[src/rtl/win_pkg.sv]
// Shared types and width helpers for the window mean normaliser family.
package win_pkg;

  typedef enum logic [1:0] {FILL, CALC, DRAIN} win_state_t;

  function automatic int unsigned sum_width(int unsigned pix_w, int unsigned win_dim);
    return pix_w + 2 * $clog2(win_dim);
  endfunction

  function automatic int unsigned cnt_width(int unsigned win_dim);
    return 2 * $clog2(win_dim) + 1;
  endfunction

  // Round half up adds half an LSB of the result before the shift.
  function automatic logic [63:0] mean_of(logic [63:0] sum, int unsigned shift, logic round);
    logic [63:0] s;
    s = sum;
    if (round) s = s + ((64'd1 << shift) >> 1);
    return s >> shift;
  endfunction

endpackage

[src/rtl/win_buf.sv]
// Simple dual-port pixel buffer with a registered read port.
module win_buf #(
  parameter int unsigned DATA_W = 8,
  parameter int unsigned DEPTH  = 256,
  parameter int unsigned AW     = 8
) (
  input  logic              clk,
  input  logic              wr_en,
  input  logic [AW-1:0]     wr_addr,
  input  logic [DATA_W-1:0] wr_data,
  input  logic              rd_en,
  input  logic [AW-1:0]     rd_addr,
  output logic [DATA_W-1:0] rd_data
);

  logic [DATA_W-1:0] mem [DEPTH];

  always_ff @(posedge clk) begin
    if (wr_en) mem[wr_addr] <= wr_data;
    if (rd_en) rd_data <= mem[rd_addr];
  end

endmodule

[src/rtl/window_mean_stream.sv]
// Buffers one square window, computes its mean and replays each pixel minus the mean.
module window_mean_stream
  import win_pkg::*;
#(
  parameter int unsigned PIX_W      = 8,
  parameter int unsigned WIN_DIM    = 16,
  parameter int unsigned ROUND_MEAN = 0
) (
  input  logic             clk,
  input  logic             rst,
  input  logic             in_valid,
  output logic             in_ready,
  input  logic [PIX_W-1:0] in_data,
  output logic             out_valid,
  input  logic             out_ready,
  output logic [PIX_W:0]   out_data,
  output logic             out_last,
  output logic [PIX_W-1:0] out_mean
);

  localparam int unsigned N     = WIN_DIM * WIN_DIM;
  localparam int unsigned LOG_N = 2 * $clog2(WIN_DIM);
  localparam int unsigned AW    = LOG_N;
  localparam int unsigned SUM_W = sum_width(PIX_W, WIN_DIM);
  localparam int unsigned CNT_W = cnt_width(WIN_DIM);

  win_state_t       state_q;
  logic [CNT_W-1:0] cnt_q;
  logic [SUM_W-1:0] sum_q;
  logic [PIX_W-1:0] mean_q;

  logic             wr_en;
  logic             rd_en;
  logic [AW-1:0]    rd_addr;
  logic [PIX_W-1:0] rd_data;
  logic             cnt_at_end;
  logic [PIX_W:0]   diff;

  assign cnt_at_end = (cnt_q == CNT_W'(N - 1));
  assign in_ready   = (state_q == FILL);
  assign out_valid  = (state_q == DRAIN);
  assign out_last   = out_valid && cnt_at_end;
  assign out_mean   = mean_q;
  assign wr_en      = in_ready && in_valid;

  // The RAM output register doubles as the hold register: a new read is only
  // issued when the current sample is taken, so stalls keep out_data stable.
  always_comb begin
    rd_en   = 1'b0;
    rd_addr = '0;
    if (state_q == CALC) begin
      rd_en = 1'b1;
    end else if (state_q == DRAIN && out_ready && !cnt_at_end) begin
      rd_en   = 1'b1;
      rd_addr = AW'(cnt_q + 1'b1);
    end
  end

  assign diff     = $signed({1'b0, rd_data}) - $signed({1'b0, mean_q});
  assign out_data = out_valid ? diff : '0;

  win_buf #(
    .DATA_W(PIX_W),
    .DEPTH (N),
    .AW    (AW)
  ) u_buf (
    .clk    (clk),
    .wr_en  (wr_en),
    .wr_addr(AW'(cnt_q)),
    .wr_data(in_data),
    .rd_en  (rd_en),
    .rd_addr(rd_addr),
    .rd_data(rd_data)
  );

  always_ff @(posedge clk) begin
    if (rst) begin
      state_q <= FILL;
      cnt_q   <= '0;
      sum_q   <= '0;
      mean_q  <= '0;
    end else begin
      unique case (state_q)
        FILL: begin
          if (in_valid) begin
            sum_q <= sum_q + SUM_W'(in_data);
            cnt_q <= cnt_q + 1'b1;
            if (cnt_at_end) state_q <= CALC;
          end
        end
        CALC: begin
          mean_q  <= PIX_W'(mean_of(64'(sum_q), LOG_N, ROUND_MEAN != 0));
          sum_q   <= '0;
          cnt_q   <= '0;
          state_q <= DRAIN;
        end
        DRAIN: begin
          if (out_ready) begin
            if (cnt_at_end) begin
              cnt_q   <= '0;
              state_q <= FILL;
            end else begin
              cnt_q <= cnt_q + 1'b1;
            end
          end
        end
        default: state_q <= FILL;
      endcase
    end
  end

endmodule

[config.mk]
export PLATFORM = asap7
export DESIGN_NAME = window_mean_stream
export DESIGN_NICKNAME = d
export VERILOG_FILES = /design/src/rtl/win_pkg.sv /design/src/rtl/win_buf.sv /design/src/rtl/window_mean_stream.sv
export SDC_FILE = /design/constraint.sdc
export NUM_CORES = 2
export LEC_CHECK = 0
export ABC_AREA = 0
export BUFFER_PORTS_ARGS = -buffer_cell BUFx4_ASAP7_75t_R
export CAP_MARGIN = 20
export CORE_MARGIN = 1
export CORE_UTILIZATION = 35
export CORNER = BC
export CTS_CLUSTER_DIAMETER = 5
export DETAILED_ROUTE_END_ITERATION = 10
export PLACE_DENSITY_LB_ADDON = 0.05
export RECOVER_POWER = 100
export SYNTH_ARGS = -nofsm -noshare
export SYNTH_HDL_FRONTEND = slang
export SYNTH_HIERARCHICAL = 1
export SYNTH_MINIMUM_KEEP_SIZE = 0
export SYNTH_SLANG_ARGS = --single-unit
[constraint.sdc]
# times in ps, capacitances in fF
create_clock -name clk -period 569 [get_ports clk]
set_input_delay 170.7 -clock clk [delete_from_list [all_inputs] [get_ports clk]]
set_output_delay 170.7 -clock clk [all_outputs]
set_load 5 [all_outputs]
==> results.tsv <==
stage	metric	value	unit
worst_setup_path	path_max_fanout	47	
drt	ant_nets	0	
grt	overflow	0	
timing	skew	13.5	ps
timing	slew-limit-headroom	-0.190	
run	drv_cap	0	
synthesis	yosys_register_bits	2091	
cells_and_area	syn_to_final_growth	16.0	%
place	port_buffers	31	
grt	grt_max_degree	87	
timing	finalCriticalPeriod	569	ps
cts	cts_sinks	2091	
synthesis	synth_cell_types	50	
synthesis	synth.most_common_cell	AO21x1	
die	fp-row-count	236	
worst_setup_path	end_kind	flop	
drt	remaining_drc_errors	0	
cts	htreeDepth	5	
timing	hold_viol	0	
die	start_util	0.351	
pwr	peakVddDrop	5.10	mV
synthesis	synth_top_area_frac	0.427	
worst_setup_path	r2r_end	u_buf/rd_data[5]	
worst_setup_path	critPathCapture	u_buf/rd_data[5]	
drt	via_count	101313	
timing	final.setup.worst_slack	0.307	ps
drt	drt_iter0_drc	1864	
synthesis	synth_area_leaders	DFFHQNx1 (43%), AO21x1 (14%), NOR2x1 (12%)	
worst_setup_path	r2r_slack	0.3	ps
cells_and_area	stdcell_area	0.00166	mm2
cells_and_area	insertedDiodeCount	0	
worst_setup_path	crit_path_cell_trace	OR4x1 > OR3x2 > OR2x6 > OR3x2 > AND3x2 > AND3x4 > BUFx3 > BUFx6f > OA211x2 > OA33x2 > AO21x1 > AO32x1 > OA211x2 > OR3x1 > OA211x2	
cells_and_area	stdcell_count	11927	
synthesis	synthArstFlopShare	0	
synthesis	syn-cell-area	0.00143	mm2
drt	viasPerCell	8.49	
die	pin_count	32	
worst_setup_path	worst_r2r_path_depth	15	
worst_setup_path	cp_common_cell	OA211x2	
cells_and_area	fillCellCount	18647	
worst_setup_path	crit_arrival	667	ps
synthesis	synth_top_area_cell	DFFHQNx1	
synthesis	ys.flop_type	DFFHQNx1	
cts	clk_latency	109	ps
synthesis	ys_warn_count	33	
cts	path_clk_slew	9	ps
cells_and_area	multi_input_area	719	um2
worst_setup_path	path_class	reg -> reg	
grt	grt_pass1_vias	86936	
timing	max_freq	1760	MHz
place	dp.cells	11137	
grt	grt_pass1_wl	60100	um
synthesis	syn_inst	11095	
die	core_area	0.00407	mm2
worst_setup_path	startpoint	cnt_q[0]	
synthesis	synth_common_cells	AO21x1 (2304), DFFHQNx1 (2091), NOR2x1 (2015)	
die	die-area	0.00434	mm2
worst_setup_path	timing.critical_path.slowest_stage_cell	OA211x2	
drt	wl_per_cell	3.64	um
cts	cts.path.max_buffers	4	
timing	worstMarginPinSlew	381	ps
place	gp_congestion	0.577	
cts	cts_tree	done	
pwr	leakage	1210	nW
timing	post-route-period-util	0.999	
place	dpl_cell_area	0.00141	mm2
die	dieHeight	65.9	um
die	die_x	65.9	um
cells_and_area	final_nets	10878	
timing	final-setup-viol-count	0	
synthesis	postSynthNetCount	11110	
cts	ctsHoldBuffers	0	
synthesis	seq_area_frac_synth	0.427	
drt	finalWirelength	43400	um
cells_and_area	final_layout_size_suffix_gt1_frac	0.252	
cts	numCtsBuffers	416	
place	dp_hpwl	27600	um
worst_hold_path	hold_class	reg -> reg	
drt	firstDrtPassIters	7	
cts	root_buffer	BUFx16f	
place	place_ws	1.00	ps
timing	drv_slew	54	
run_status	status	finished, violations left	
worst_setup_path	cp-start-kind	flop	
cells_and_area	layout.area.seq	610	um2
worst_setup_path	regToRegStartpoint	cnt_q[0]	
run_status	failed_checks	max-slew violations	
worst_setup_path	critPathMaxStageDelay	52	ps
synthesis	avgSynthCellArea	0.129	um2
pwr	powerDensity	13200	mW/mm2
worst_setup_path	worst-endpoint-required	668	ps
grt	gr-usage-all-layers	0.115	
timing	grt_setup_unrepaired	true	
[logic make-up (layout without fill, tap and decap cells)]
kind of cell	count (synthesis)	in the layout	share of synthesized area
AO/OA/AOI/OAI	3680	3680	0.267
XOR/XNOR	20	20	0.00224
AND/OR/NAND/NOR	3781	3781	0.233
adder cells (fa/ha/maj)	14	14	0.00144
buffers and inverters	1509	1631	0.0705
flip-flops	2091	2091	0.427
[stage by stage]
stage	power [mW]	hold WS [ps]	utilization	TNS (ps)
5_1_grt	22.2	43.4	0.408	-24.6
4_1_cts	21.9	41.2	0.408	-31.3
6_report	21.8	41.4	0.408	0
3_5_place_dp	6.22	40.2	0.347	0
3_3_place_gp	6.22	40.5	0.347	-0.877
2_1_floorplan	6.14	39.0	-	0
[cell type report]
cell class	count	share of cell area
multi-input cells	7495	0.434
clock inverters	141	0.0123
repair buffers	394	0.0251
flip-flops and latches	2091	0.368
inverters	465	0.0125
clock buffers	631	0.136
well taps	710	0.0125
[critical path, delay by kind of cell (launching register included)]
kind                   cells  cell delay (ps)
buffers and inverters      2               51
DFF                        1               51
AOI/OAI and AO/OA          6              191
and+or+nand+nor            7              220
[worst min path at each step]
stage                     to  slack (ps)  cells after the start     start
floorplan           sum_q[5]          39                      1  sum_q[5]
global placement    sum_q[5]          41                      1  sum_q[5]
detailed placement  sum_q[5]          40                      1  sum_q[5]
CTS                 sum_q[5]          41                      1  sum_q[5]
global route        sum_q[5]          43                      1  sum_q[5]
finish              sum_q[5]          41                      1  sum_q[5]
[flip-flops by register name, indices dropped and copies added, names as in the netlist]
register,flops
state_q,2
u_buf/mem,2048
cnt_q,9
sum_q,16
out_mean,8
u_buf/rd_data,8
[report_power, final]
part / total [mW] / switching, mW / internal (mW) / leakage, nW
sequential: 5.69 / 0.0392 / 5.65 / 263
clock: 15.8 / 3.73 / 12.0 / 244
combinational: 0.371 / 0.228 / 0.142 / 707
total: 21.8 / 4.00 / 17.8 / 1210
[metal layers]
| metal | global-route usage | wire length [um] | vias to the layer above |
|---|---|---|---|
| M1 | - | - | 37147 |
| M7 | 0 | 0 | - |
| M6 | 0 | 10 | 0 |
| M3 | 0.234 | 20800 | 5063 |
| M5 | 0.0166 | 854 | 6 |
| M4 | 0.0280 | 3260 | 750 |
| M2 | 0.282 | 18500 | 58347 |
[cell usage in the layout (no fill, tap or decap), types with 72 or more instances in the layout]
cell type  count
AO21x1      2304
DFFHQNx1    2089
NOR2x1      2014
NAND2x1      700
OA211x2      620
INVx1        458
BUFx24       433
OR2x2        363
AND2x2       362
BUFx3        204
OAI21x1      186
AOI211x1     174
AND3x1       157
OA21x2       117
BUFx6f       106
BUFx2         93
OR3x1         90
BUFx12        76
AO221x1       72
[repair_timing]
item                                    CTS  global route
setup buffers                             5            13
resized for setup                        10             4
pin swaps                                 4             8
endpoints found under the setup margin    3            10
cloned                                    0             0
(Power assumes the default switching activity.)
